## src/rtl/serial_addsub_pkg.sv

```systemverilog
// Shared definitions for the serial add/sub block: FSM state encoding and
// helpers that derive the chunk count and chunk-counter width.
package addsub_pkg;

    typedef enum logic [1:0] {
        ST_IDLE = 2'd0,
        ST_RUN  = 2'd1,
        ST_DONE = 2'd2
    } state_t;

    // Number of chunk cycles per operation (guarded so a bad CHUNK does not
    // divide by zero before the elaboration check reports it).
    function automatic int num_chunks(input int width, input int chunk);
        return (chunk > 0) ? (width / chunk) : 1;
    endfunction

    // Width of the chunk counter; never narrower than one bit.
    function automatic int cnt_width(input int n);
        return (n > 1) ? $clog2(n) : 1;
    endfunction

endpackage

```

## src/rtl/serial_addsub_chunk_adder.sv

```systemverilog
// CHUNK-bit ripple-carry adder slice. Exposes every bit's carry-out plus the
// carry into the top bit so the caller can form signed overflow.
module chunk_adder #(
    parameter int CHUNK = 4
) (
    input  logic [CHUNK-1:0] a,
    input  logic [CHUNK-1:0] b,
    input  logic             cin,
    output logic [CHUNK-1:0] sum,
    output logic [CHUNK-1:0] carry,
    output logic             c_msb_in
);

    // Ripple the carry bit by bit; a local variable carries the chain so the
    // carry vector never feeds back into itself.
    always_comb begin
        logic c_run;
        c_run    = cin;
        sum      = '0;
        carry    = '0;
        c_msb_in = 1'b0;
        for (int i = 0; i < CHUNK; i++) begin
            if (i == CHUNK - 1) begin
                c_msb_in = c_run;
            end
            sum[i]   = a[i] ^ b[i] ^ c_run;
            carry[i] = (a[i] & b[i]) | (a[i] & c_run) | (b[i] & c_run);
            c_run    = carry[i];
        end
    end

endmodule

```

## src/rtl/serial_addsub.sv

```systemverilog
// Multi-cycle two's-complement adder/subtractor. Operands are accepted in
// IDLE, added CHUNK bits per clock LSB-first in RUN, and the result (with
// flags and optional signed saturation) is presented in DONE.
module serial_addsub
    import addsub_pkg::*;
#(
    parameter int WIDTH = 16,
    parameter int CHUNK = 4
) (
    input  logic             clk,
    input  logic             rst,
    input  logic             in_valid,
    output logic             in_ready,
    input  logic [WIDTH-1:0] x,
    input  logic [WIDTH-1:0] y,
    input  logic             subc,
    input  logic             sat,
    output logic             out_valid,
    input  logic             out_ready,
    output logic [WIDTH-1:0] s,
    output logic [WIDTH-1:0] c,
    output logic             cout,
    output logic             ovf,
    output logic             zero,
    output logic             neg
);

    localparam int N  = num_chunks(WIDTH, CHUNK);
    localparam int KW = cnt_width(N);
    localparam logic [KW-1:0] K_LAST = KW'(N - 1);

    // Reject parameter combinations that do not tile the word into chunks.
    generate
        if (CHUNK < 1) begin : g_bad_chunk
            $error("serial_addsub: CHUNK must be at least 1");
        end else if ((WIDTH % CHUNK) != 0) begin : g_bad_width
            $error("serial_addsub: WIDTH must be a multiple of CHUNK");
        end
    endgenerate

    state_t            state_q;
    logic [KW-1:0]     k_q;
    logic [WIDTH-1:0]  x_q;
    logic [WIDTH-1:0]  y_q;      // already conditionally inverted for subtract
    logic              carry_q;  // carry into the current chunk
    logic              sat_q;
    logic [WIDTH-1:0]  s_q;
    logic [WIDTH-1:0]  c_q;
    logic              ovf_q;
    logic              zero_q;
    logic              neg_q;

    logic [31:0]       base;
    logic [CHUNK-1:0]  a_w;
    logic [CHUNK-1:0]  b_w;
    logic [CHUNK-1:0]  sum_w;
    logic [CHUNK-1:0]  carry_w;
    logic              c_msb_in_w;
    logic              last_w;
    logic              ovf_d;
    logic [WIDTH-1:0]  raw_s_d;
    logic [WIDTH-1:0]  raw_c_d;
    logic [WIDTH-1:0]  sat_val;
    logic [WIDTH-1:0]  s_d;

    assign base   = 32'(k_q) * CHUNK;
    assign a_w    = x_q[base +: CHUNK];
    assign b_w    = y_q[base +: CHUNK];
    assign last_w = (k_q == K_LAST);

    chunk_adder #(
        .CHUNK (CHUNK)
    ) u_chunk_adder (
        .a        (a_w),
        .b        (b_w),
        .cin      (carry_q),
        .sum      (sum_w),
        .carry    (carry_w),
        .c_msb_in (c_msb_in_w)
    );

    // Merge the current chunk into the held result; untouched chunks keep
    // their previous contents until this operation reaches them.
    always_comb begin
        raw_s_d = s_q;
        raw_c_d = c_q;
        raw_s_d[base +: CHUNK] = sum_w;
        raw_c_d[base +: CHUNK] = carry_w;
    end

    // Overflow is only meaningful on the final chunk, where the adder's top
    // bit is the word's sign bit. Saturation clamps toward the sign of x.
    assign ovf_d   = c_msb_in_w ^ carry_w[CHUNK-1];
    assign sat_val = x_q[WIDTH-1] ? {1'b1, {(WIDTH-1){1'b0}}} : {1'b0, {(WIDTH-1){1'b1}}};
    assign s_d     = (sat_q && ovf_d) ? sat_val : raw_s_d;

    // Control FSM, chunk counter and result/flag registers.
    always_ff @(posedge clk) begin
        if (rst) begin
            state_q <= ST_IDLE;
            k_q     <= '0;
            x_q     <= '0;
            y_q     <= '0;
            carry_q <= 1'b0;
            sat_q   <= 1'b0;
            s_q     <= '0;
            c_q     <= '0;
            ovf_q   <= 1'b0;
            zero_q  <= 1'b0;
            neg_q   <= 1'b0;
        end else begin
            case (state_q)
                ST_IDLE: begin
                    if (in_valid) begin
                        x_q     <= x;
                        y_q     <= y ^ {WIDTH{subc}};
                        carry_q <= subc;
                        sat_q   <= sat;
                        k_q     <= '0;
                        state_q <= ST_RUN;
                    end
                end
                ST_RUN: begin
                    c_q     <= raw_c_d;
                    carry_q <= carry_w[CHUNK-1];
                    if (last_w) begin
                        s_q     <= s_d;
                        ovf_q   <= ovf_d;
                        zero_q  <= (s_d == '0);
                        neg_q   <= s_d[WIDTH-1];
                        k_q     <= '0;
                        state_q <= ST_DONE;
                    end else begin
                        s_q <= raw_s_d;
                        k_q <= k_q + 1'b1;
                    end
                end
                ST_DONE: begin
                    if (out_ready) begin
                        state_q <= ST_IDLE;
                    end
                end
                default: begin
                    state_q <= ST_IDLE;
                end
            endcase
        end
    end

    assign in_ready  = (state_q == ST_IDLE);
    assign out_valid = (state_q == ST_DONE);
    assign s         = s_q;
    assign c         = c_q;
    assign cout      = c_q[WIDTH-1];
    assign ovf       = ovf_q;
    assign zero      = zero_q;
    assign neg       = neg_q;

endmodule
```

## config.mk

```make
export PLATFORM = asap7
export DESIGN_NAME = serial_addsub
export DESIGN_NICKNAME = d
export VERILOG_FILES = /design/src/rtl/serial_addsub_pkg.sv /design/src/rtl/serial_addsub_chunk_adder.sv /design/src/rtl/serial_addsub.sv
export SDC_FILE = /design/constraint.sdc
export NUM_CORES = 1
export LEC_CHECK = 0
export ABC_AREA = 1
export BUFFER_PORTS_ARGS = -buffer_cell BUFx2_ASAP7_75t_R
export CAP_MARGIN = 15
export CELL_PAD_IN_SITES_DETAIL_PLACEMENT = 0
export CELL_PAD_IN_SITES_GLOBAL_PLACEMENT = 1
export CORE_MARGIN = 1.5
export CORE_UTILIZATION = 45
export CORNER = TC
export DETAILED_ROUTE_END_ITERATION = 10
export HOLD_SLACK_MARGIN = 2.0
export PLACE_DENSITY_LB_ADDON = 0.1
export SLEW_MARGIN = 20
export SYNTH_ARGS = -nofsm -noshare
export SYNTH_HDL_FRONTEND = slang
export SYNTH_SLANG_ARGS = --single-unit
export TNS_END_PERCENT = 20
```

## constraint.sdc

```tcl
# times in ps, capacitances in fF
create_clock -name clk -period 1100 [get_ports clk]
set_input_delay 275 -clock clk [delete_from_list [all_inputs] [get_ports clk]]
set_output_delay 275 -clock clk [all_outputs]
set_load 1 [all_outputs]
```

==> results of run 1 <==
==> state kept, by name (all words and copies together), names as in the netlist <==
register and count:
ovf 1, c 16, sat_q 1, state_q 2
s 16, carry_q 1, y_q 16, x_q 16
k_q 2, zero 1
==> where the power goes <==
| group | switching (mW) | internal (mW) |
|---|---|---|
| sequential | 0.00279 | 0.0834 |
| clock | 0.0272 | 0.0235 |
| combinational | 0.0276 | 0.0215 |
| total | 0.0575 | 0.128 |
==> path summary, 6_finish.rpt <==
kind                            startpoint  endpoint  slack [ps]  cells past startpoint
worst max-delay path                k_q[0]      zero         310                     18
worst min-delay path                 s[13]     s[13]          67                      1
worst max register to register      k_q[0]      zero         310                     18
worst min register to register       s[13]     s[13]          67                      1
==> worst reg2reg max path: cells and delay by family, from the launching register on <==
family                   cells  stage delay [ps]
flip-flops                   1              139
adder cells (fa/ha/maj)      4              210
buffers and inverters        4              115
AO/OA/AOI/OAI                4              114
AND/OR/NAND/NOR              6              206
==> stage by stage <==
| stage | utilization [%] | hold WS [ps] | setup WS, ps |
|---|---|---|---|
| floorplan | - | 60.1 | 440 |
| CTS | 50.7 | 66.9 | 312 |
| detailed placement | 49.5 | 67.0 | 319 |
| global placement | 49.5 | 66.9 | 329 |
| global route | 50.7 | 69.1 | 276 |
| finish | 50.7 | 66.7 | 310 |
==> routing by layer <==
metal	vias to the layer above	part of all wire (%)
M1	1790	-
M2	2314	42
M3	210	48
M4	50	6.2
M5	0	3.6
M6	0	0
M7	-	0
==> cells in the mapped netlist, types with 3 or more instances <==
library cell  count  area, sq um
AO21x1           31         2.71
XNOR2x2          16         2.57
AND3x1           11        0.962
INVx1           114         4.99
NAND2x2           3        0.437
OAI21x1          16         1.87
FAx1              4        0.816
AND2x2            8        0.700
OA211x2          36         4.20
BUFx2            27         1.97
DFFHQNx1         72         21.0
AOI21x1          23         2.68
NOR2x1           29         2.54
BUFx12f           3        0.787
OA22x2            3        0.437
OA21x2           41         4.18
AO221x1           6        0.875
NAND2x1          55         4.81
AO22x1           15         1.97
==> cells in the final DEF (no fill, tap or decap), drive strengths merged, types with 2 or more instances in the layout <==
cell      n
AOI21    23
AND2      8
AO22     15
AO21     31
OAI21    16
AO221     6
XNOR2    16
DFFHQN   72
AOI211    2
NOR2     30
INV     119
NAND2    58
OA21     41
FA        4
OA211    36
OA22      3
AND3     11
BUF      90
==> kinds of logic (layout without fill, tap and decap cells) <==
kind of cell / count (synthesis) / after routing
AO/OA/AOI/OAI: 175 / 175
buffers and inverters: 149 / 209
AND/OR/NAND/NOR: 109 / 109
flip-flops: 72 / 72
XOR/XNOR: 16 / 16
adder cells (fa/ha/maj): 4 / 4
==> layout make-up <==
cell class	instances	area, sq um	share of cell area, %
inverter	117	5.31	7.70
sequential	72	21.0	30.5
clock buffer	14	1.46	2.12
timing repair buffer	76	5.55	8.06
multi-input combinational	304	33.0	47.8
clock inverter	2	0.146	0.212
tap	86	2.51	3.64
==> qor.yml, run 1 <==
outcome: "complete, no violations"
ys_warn_count: 1
cp-start-kind: "flip-flop"
ys_async_sr_fraction_pct: 0
setup_violations: 0
die_h_um: 14.8
vdd_drop_max_v: 0.000931
dp_hpwl_um: 975
crit_chain: "NOR2x1 -> AO221x1 -> FAx1 -> INVx1 -> FAx1 -> INVx1 -> FAx1 -> INVx2 -> FAx1 -> NAND2x1 -> OA21x2 -> INVx1 -> OAI21x1 -> NOR2x1 -> NAND2x1 -> NOR2x1 -> NAND2x1 -> AOI21x1"
max_stage_delay_ps: 139
synth_compound_area_share_pct: 31.5
relSlewSlack_pct: 31.1
power.density_nw_per_um2: 2700
ys.flop_type: "DFFHQNx1"
synth-seq-cells: 72
m3_usage_pct: 14.5
holdBufCountCts: 0
syn_inst: 525
dp.cells: 655
final.setup_skew_ps: 3.82
drive_above_1_share_pct: 35.2
wl_m2_um: 546
clk_latency_ps: 63
path_clk_slew_ps: 24
rsz0062_at_grt: "no"
clockBufferDepth: 2
drv_slew: 0
drc_errors: 0
busiest_layer: "M2"
final_hold_viol_count: 0
path_buf_inv: 4
num-nets-final: 622
cpMostUsedCell: "FAx1"
port_buffers: 75
m4_length_um: 80
cellLeakagePower_nw: 61.2
final_antenna_net_count: 0
cp_slowest_cell: "DFFHQNx1"
grt_pass1_vias: 3969
yosys.area_share.simple_pct: 16.0
grtUsagem4_pct: 2.13
cp.required_ps: 1157
die_w_um: 14.8
finalCritPeriodShare_pct: 71.8
ys_seq_area_share_pct: 33.7
cts_resized: 0
hold_path_class: "flip-flop to flip-flop"
routed_wl_um: 1290
grt_overflow: 0
worstMarginPinSlew_ps: 221
coreArea_sq_um: 136
firstDrtPassIters: 4
syn_avg_cell_area_sq_um: 0.119
cts_tree: "built"
worstSetupPathType: "flip-flop to flip-flop"
cts.sinks: 72
finalSetupTns_ps: 0
synthToLayoutAreaGrowth_pct: 10.8
syn_nets: 567
rows: 43
dr_total_vias: 4364
layout_min_cycle_time_ps: 790
grt_first_pass_wirelength_um: 2000
synthDistinctLibCells: 29
place_area_sq_um: 67.3
dieArea_sq_um: 218
drt_iter0_drc: 98
crit_fanout: 18
cts-root-buf: "BUFx4"
postCtsSetupBuffers: 0
grt_max_degree: 66
cts-buffers-inserted: 9
initial_utilization_pct: 45.8
final_area_sq_um: 68.9
netlist_area_sq_um: 62.2
viasPerCell: 6.50
setup.worst_path.end_class: "flip-flop"
critPathArrivalTime_ps: 847
num_antenna_cells: 0
synth_xor_xnor_area_share_pct: 4.12
critical_path.top_delay_family: "adder cells"
route.m3.wl_um: 618
maxCapViolCount: 0
max_freq_mhz: 1270
fill_cells: 756
p_total_mw: 0.186
ioPinCount: 76
grt_util_all_layers_pct: 7.39
synthAdderAreaFrac_pct: 1.31
grt_util_m2_pct: 16.7
htree_levels: 3
wl_per_cell_um: 1.93
synth_comb_area_leader: "compound AO/OA/AOI/OAI gates"
place_congestion: 0.563
stdcell_count: 671
(Power assumes the default switching activity.)
==> run 2: changes to the inputs <==
- clock period: 1100 -> 730 ps (I/O delays scaled with it)
==> qor.yml, run 2 (same netlist as run 1, synthesis figures left out) <==
coreArea_sq_um: 136  # unchanged
relSlewSlack_pct: 27.9  # was 31.1%
hold_slack_ps: 67.4  # was 66.7 ps
m4_length_um: 81  # was 80 um
power.density_nw_per_um2: 4120  # was 2700 nW/um^2
grt_first_pass_wirelength_um: 2040  # was 2000 um
grt_overflow: 0  # unchanged
final.setup_skew_ps: 3.74  # was 3.82 ps
rows: 43  # unchanged
drv_slew: 0  # unchanged
final_common_cell: "INVx1"  # unchanged
routed_wl_um: 1290  # about the same
crit_fanout: 12  # was 18
die_w_um: 14.8  # unchanged
layout_common_cells: "INVx1 (113), BUFx2 (75), DFFHQNx1 (72)"  # was INVx1 (113), BUFx2 (78), DFFHQNx1 (72)
layout_min_cycle_time_ps: 666  # was 790 ps
viasPerCell: 6.45  # was 6.50
grt_max_degree: 66  # unchanged
cp_slowest_cell: "DFFHQNx1"  # unchanged
drive_above_1_share_pct: 35.9  # was 35.2%
vdd_drop_max_v: 0.00130  # was 0.000931 V
critPathArrivalTime_ps: 724  # was 847 ps
port_buffers: 75  # unchanged
clk_latency_ps: 64  # was 63 ps
drt_iter0_drc: 119  # was 98
path_clk_slew_ps: 22  # was 24 ps
wl_per_cell_um: 1.91  # was 1.93 um
grt_util_all_layers_pct: 7.47  # was 7.39%
fill_cells: 770  # was 756
setup_violations: 0  # unchanged
initial_utilization_pct: 45.8  # unchanged
hold_path_class: "flip-flop to flip-flop"  # unchanged
num-nets-final: 629  # was 622
cp.required_ps: 788  # was 1157 ps
p_total_mw: 0.287  # was 0.186 mW
cts-root-buf: "BUFx4"  # unchanged
grt_pass1_vias: 4069  # was 3969
cts_resized: 0  # unchanged
cts_tree: "built"  # unchanged
final_hold_viol_count: 0  # unchanged
route.m3.wl_um: 609  # was 618 um
cellLeakagePower_nw: 62.6  # was 61.2 nW
place_congestion: 0.552  # was 0.563
finalCritPeriodShare_pct: 91.3  # was 71.8%
setup.worst_path.end_class: "flip-flop"  # unchanged
drc_errors: 0  # unchanged
crit_chain: "NOR2x1 -> AO221x1 -> FAx1 -> INVx1 -> FAx1 -> INVx1 -> FAx1 -> INVx2 -> FAx1 -> BUFx3 -> AND3x1 -> AO21x1 -> INVx1 -> OAI21x1 -> NAND2x1 -> NOR2x1 -> NAND2x1 -> AOI21x1"  # was NOR2x1 -> AO221x1 -> FAx1 -> INVx1 -> FAx1 -> INVx1 -> FAx1 -> INVx2 -> FAx1 -> NAND2x1 -> OA21x2 -> INVx1 -> OAI21x1 -> NOR2x1 -> NAND2x1 -> NOR2x1 -> NAND2x1 -> AOI21x1
wl_m2_um: 544  # was 546 um
rsz0062_at_grt: "no"  # unchanged
final_antenna_net_count: 0  # unchanged
synthToLayoutAreaGrowth_pct: 12.0  # was 10.8%
cts-buffers-inserted: 9  # unchanged
cpMostUsedCell: "FAx1"  # unchanged
finalSetupTns_ps: 0  # unchanged
max_freq_mhz: 1500  # was 1270 MHz
firstDrtPassIters: 4  # unchanged
worstMarginPinSlew_ps: 231  # was 221 ps
fin_ws_ps: 63.8  # was 310 ps
clockBufferDepth: 2  # unchanged
max_stage_delay_ps: 111  # was 139 ps
cts.sinks: 72  # unchanged
dp_hpwl_um: 990  # was 975 um
maxCapViolCount: 0  # unchanged
dr_total_vias: 4365  # was 4364
dp.cells: 661  # was 655
ioPinCount: 76  # unchanged
pre_cts_slack_ps: 24.7  # was 319 ps
worstSetupPathType: "flip-flop to flip-flop"  # unchanged
dieArea_sq_um: 218  # unchanged
num_antenna_cells: 0  # unchanged
htree_levels: 3  # unchanged
outcome: "complete, no violations"  # unchanged
die_h_um: 14.8  # unchanged
stdcell_count: 677  # was 671
cp-start-kind: "flip-flop"  # unchanged
-- run 2: cell types whose count changed in the layout (fill, tap and decap cells not counted) --
cell | before | now
BUFx3 | 1 | 8
INVx3 | 2 | 1
BUFx10 | 1 | 2
BUFx2 | 78 | 75
BUFx4f | 1 | 3
-- run 2: stage by stage --
stage / util [%] / area [sq um]
global placement: 49.9 / 67.9
global route: 51.2 / 69.7
CTS: 51.2 / 69.6
finish: 51.2 / 69.7
floorplan: - / 62.2
detailed placement: 49.9 / 67.9
-- run 2: per-layer routing --
| layer | track usage [%] | vias up | share of wire (%) |
|---|---|---|---|
| M6 | 0 | 0 | 0 |
| M4 | 2.46 | 54 | 6.3 |
| M7 | 0 | - | 0 |
| M1 | - | 1804 | - |
| M2 | 16.5 | 2316 | 42 |
| M5 | 2.94 | 0 | 4.3 |
| M3 | 14.6 | 191 | 47 |
-- run 2: critical path, delay by kind of cell (launching register included) --
family          cells  cell delay [ps]
compound gates      4               99
fa+ha+maj           4              159
buf+inv             5              146
flops               1              111
simple gates        5              139
-- run 2: cell type report --
type	instances	area, sq um	area share [%]
well taps	86	2.51	3.60
clock inverters	1	0.0729	0.105
inverters	117	5.31	7.62
multi-input cells	304	33.0	47.3
clock buffers	14	1.68	2.41
repair buffers	83	6.17	8.85
flip-flops and latches	72	21.0	30.1
-- run 2: report_power, final --
part / internal (mW) / leakage, nW / switching, mW
combinational: 0.0333 / 44.4 / 0.0419
sequential: 0.126 / 16.1 / 0.00396
clock: 0.0415 / 2.17 / 0.0406
-- run 2: final timing paths --
path	from	endpoint	slack, ps	depth (start not counted)
min	s[13]	s[13]	67	1
min reg2reg	s[13]	s[13]	67	1
max reg2reg	k_q[0]	zero	64	18
max	k_q[0]	zero	64	18
-- run 2: what timing repair did --
item	4_1_cts	5_1_grt
hold buffers	0	0
setup buffers	0	1
endpoints found under the setup margin	0	2
==> run 3: changes to the inputs <==
- CORE_MARGIN: 1.5 -> 1
==> qor.yml, run 3 (same netlist as run 1, synthesis figures left out) <==
outcome: "complete, no violations"  # unchanged
grt_first_pass_wirelength_um: 2020  # was 2040 um
p_int_mw: 0.194  # was 0.201 mW
place_congestion: 0.564  # was 0.552
relSlewSlack_pct: 25.8  # was 27.9%
power.density_nw_per_um2: 4050  # was 4120 nW/um^2
wl_per_cell_um: 1.85  # was 1.91 um
num-nets-final: 628  # was 629
drive_above_1_share_pct: 35.8  # was 35.9%
layout_common_cells: "INVx1 (113), BUFx2 (76), DFFHQNx1 (72)"  # was INVx1 (113), BUFx2 (75), DFFHQNx1 (72)
critPathCapture: "zero"  # unchanged
viasPerCell: 6.40  # was 6.45
fill_cells: 774  # was 770
firstDrtPassIters: 4  # unchanged
num_antenna_cells: 0  # unchanged
drc_errors: 0  # unchanged
cp.required_ps: 788  # about the same
final_common_cell: "INVx1"  # unchanged
final.setup_skew_ps: 3.95  # was 3.74 ps
cts-buffers-inserted: 9  # unchanged
hold_slack_ps: 67.2  # was 67.4 ps
reg2reg_depth: 18  # unchanged
die_w_um: 13.8  # was 14.8 um
seqPwrFrac_pct: 46.0  # was 45.2%
initial_utilization_pct: 45.8  # unchanged
setup_violations: 0  # unchanged
grt_overflow: 0  # unchanged
worstMarginPinSlew_ps: 237  # was 231 ps
synthToLayoutAreaGrowth_pct: 11.5  # was 12.0%
fin_ws_ps: 61.5  # was 63.8 ps
dr_total_vias: 4324  # was 4365
final_hold_viol_count: 0  # unchanged
crit_fanout: 12  # unchanged
worstSetupPathType: "flip-flop to flip-flop"  # unchanged
routed_wl_um: 1250  # was 1290 um
drt_iter0_drc: 125  # was 119
dp_hpwl_um: 936  # was 990 um
finalCritPeriodShare_pct: 91.6  # was 91.3%
grt_pass1_vias: 4087  # was 4069
clk_latency_ps: 64  # about the same
rsz0062_at_grt: "no"  # unchanged
grt_util_all_layers_pct: 8.34  # was 7.47%
cts_tree: "built"  # unchanged
worstReg2RegStart: "k_q[0]"  # unchanged
drv_slew: 0  # unchanged
r2r_end: "zero"  # unchanged
vdd_drop_max_v: 0.00151  # was 0.00130 V
coreArea_sq_um: 136  # unchanged
setup.worst_path.end_class: "flip-flop"  # unchanged
switchingPower_mw: 0.0869  # was 0.0865 mW
rows: 43  # unchanged
cp-start-kind: "flip-flop"  # unchanged
dieArea_sq_um: 189  # was 218 sq um
fin_util_pct: 51.0  # was 51.2%
pre_cts_slack_ps: 26.6  # was 24.7 ps
max_freq_mhz: 1500  # about the same
critPathLaunch: "k_q[0]"  # unchanged
cts-root-buf: "BUFx4"  # unchanged
htree_levels: 3  # unchanged
cellLeakagePower_nw: 62.2  # was 62.6 nW
cts.sinks: 72  # unchanged
holdBufCountCts: 0  # unchanged
p_comb_share_pct: 26.8  # was 26.2%
ioPinCount: 76  # unchanged
finalSetupTns_ps: 0  # unchanged
maxCapViolCount: 0  # unchanged
critPathArrivalTime_ps: 726  # was 724 ps
layout_min_cycle_time_ps: 669  # was 666 ps
hold_path_class: "flip-flop to flip-flop"  # unchanged
clockBufferDepth: 2  # unchanged
swShare_pct: 30.9  # was 30.1%
die_h_um: 13.8  # was 14.8 um
path_clk_slew_ps: 23  # was 22 ps
grt_max_degree: 68  # was 66
r2r_slack_ps: 61  # was 64 ps
final_antenna_net_count: 0  # unchanged
clkPwrFrac_pct: 27.2  # was 28.6%
port_buffers: 75  # unchanged
[run 3: cell count changes in the layout (fill, tap and decap cells not counted), sizes merged]
cell  previous run  this run
BUF             97        95
INV            118       119
[run 3: worst max-delay path, stage by stage, from the launching register on]
cell	delay [ps]
DFFHQNx1	112
NOR2x1	73
AO221x1	54
FAx1	26
INVx1	31
FAx1	31
INVx1	31
FAx1	52
INVx2	43
FAx1	51
BUFx3	28
AND3x1	18
AO21x1	21
INVx1	16
OAI21x1	13
NAND2x1	18
NOR2x1	15
NAND2x1	13
AOI21x1	10
[run 3: layer usage]
layer | global-route usage (%) | wire [um] | share of wire, % | up-vias
M2 | 18.7 | 516 | 41 | 2296
M3 | 16.2 | 608 | 49 | 174
M4 | 2.53 | 81 | 6.5 | 53
M5 | 3.37 | 46 | 3.7 | 0
M7 | 0 | 0 | 0 | -
M1 | - | - | - | 1801
M6 | 0 | 0 | 0 | 0
[run 3: worst min path at each step]
stage	from	endpoint	slack, ps	cells past startpoint
2_1_floorplan	s[12]	s[12]	60	1
3_3_place_gp	s[13]	s[13]	66	1
3_5_place_dp	s[12]	s[12]	66	1
4_1_cts	s[12]	s[12]	66	1
5_1_grt	s[12]	s[12]	68	1
6_report	s[13]	s[13]	67	1
[run 3: layout make-up]
class	count	area (sq um)	area share, %
clock inverters	2	0.146	0.210
well taps	86	2.51	3.61
inverters	117	5.31	7.64
multi-input cells	304	33.0	47.5
flip-flops and latches	72	21.0	30.2
repair buffers	82	6.08	8.76
clock buffers	13	1.43	2.06
[run 3: power groups by stage]
stage / Sequential (mW) / Clock, mW / Combinational [mW]
3_5_place_dp: 0.134 / 0 / 0.0751
2_1_floorplan: 0.133 / 0 / 0.0649
6_report: 0.129 / 0.0765 / 0.0755
3_3_place_gp: 0.134 / 0 / 0.0749
4_1_cts: 0.129 / 0.0775 / 0.0753
5_1_grt: 0.130 / 0.0818 / 0.0798
[run 3: timing repair]
action | CTS | global route
setup buffers | 0 | 1
gates resized for setup | 0 | 0
endpoints found under the setup margin | 0 | 2
[run 3: through the flow]
| step | area, sq um | total power, mW | std cells |
|---|---|---|---|
| after floorplan | 62.2 | 0.198 | 525 |
| after global placement | 67.8 | 0.209 | 660 |
| after detailed placement | 67.8 | 0.209 | 660 |
| after CTS | 69.3 | 0.282 | 675 |
| after global routing | 69.4 | 0.291 | 676 |
| final | 69.4 | 0.281 | 676 |
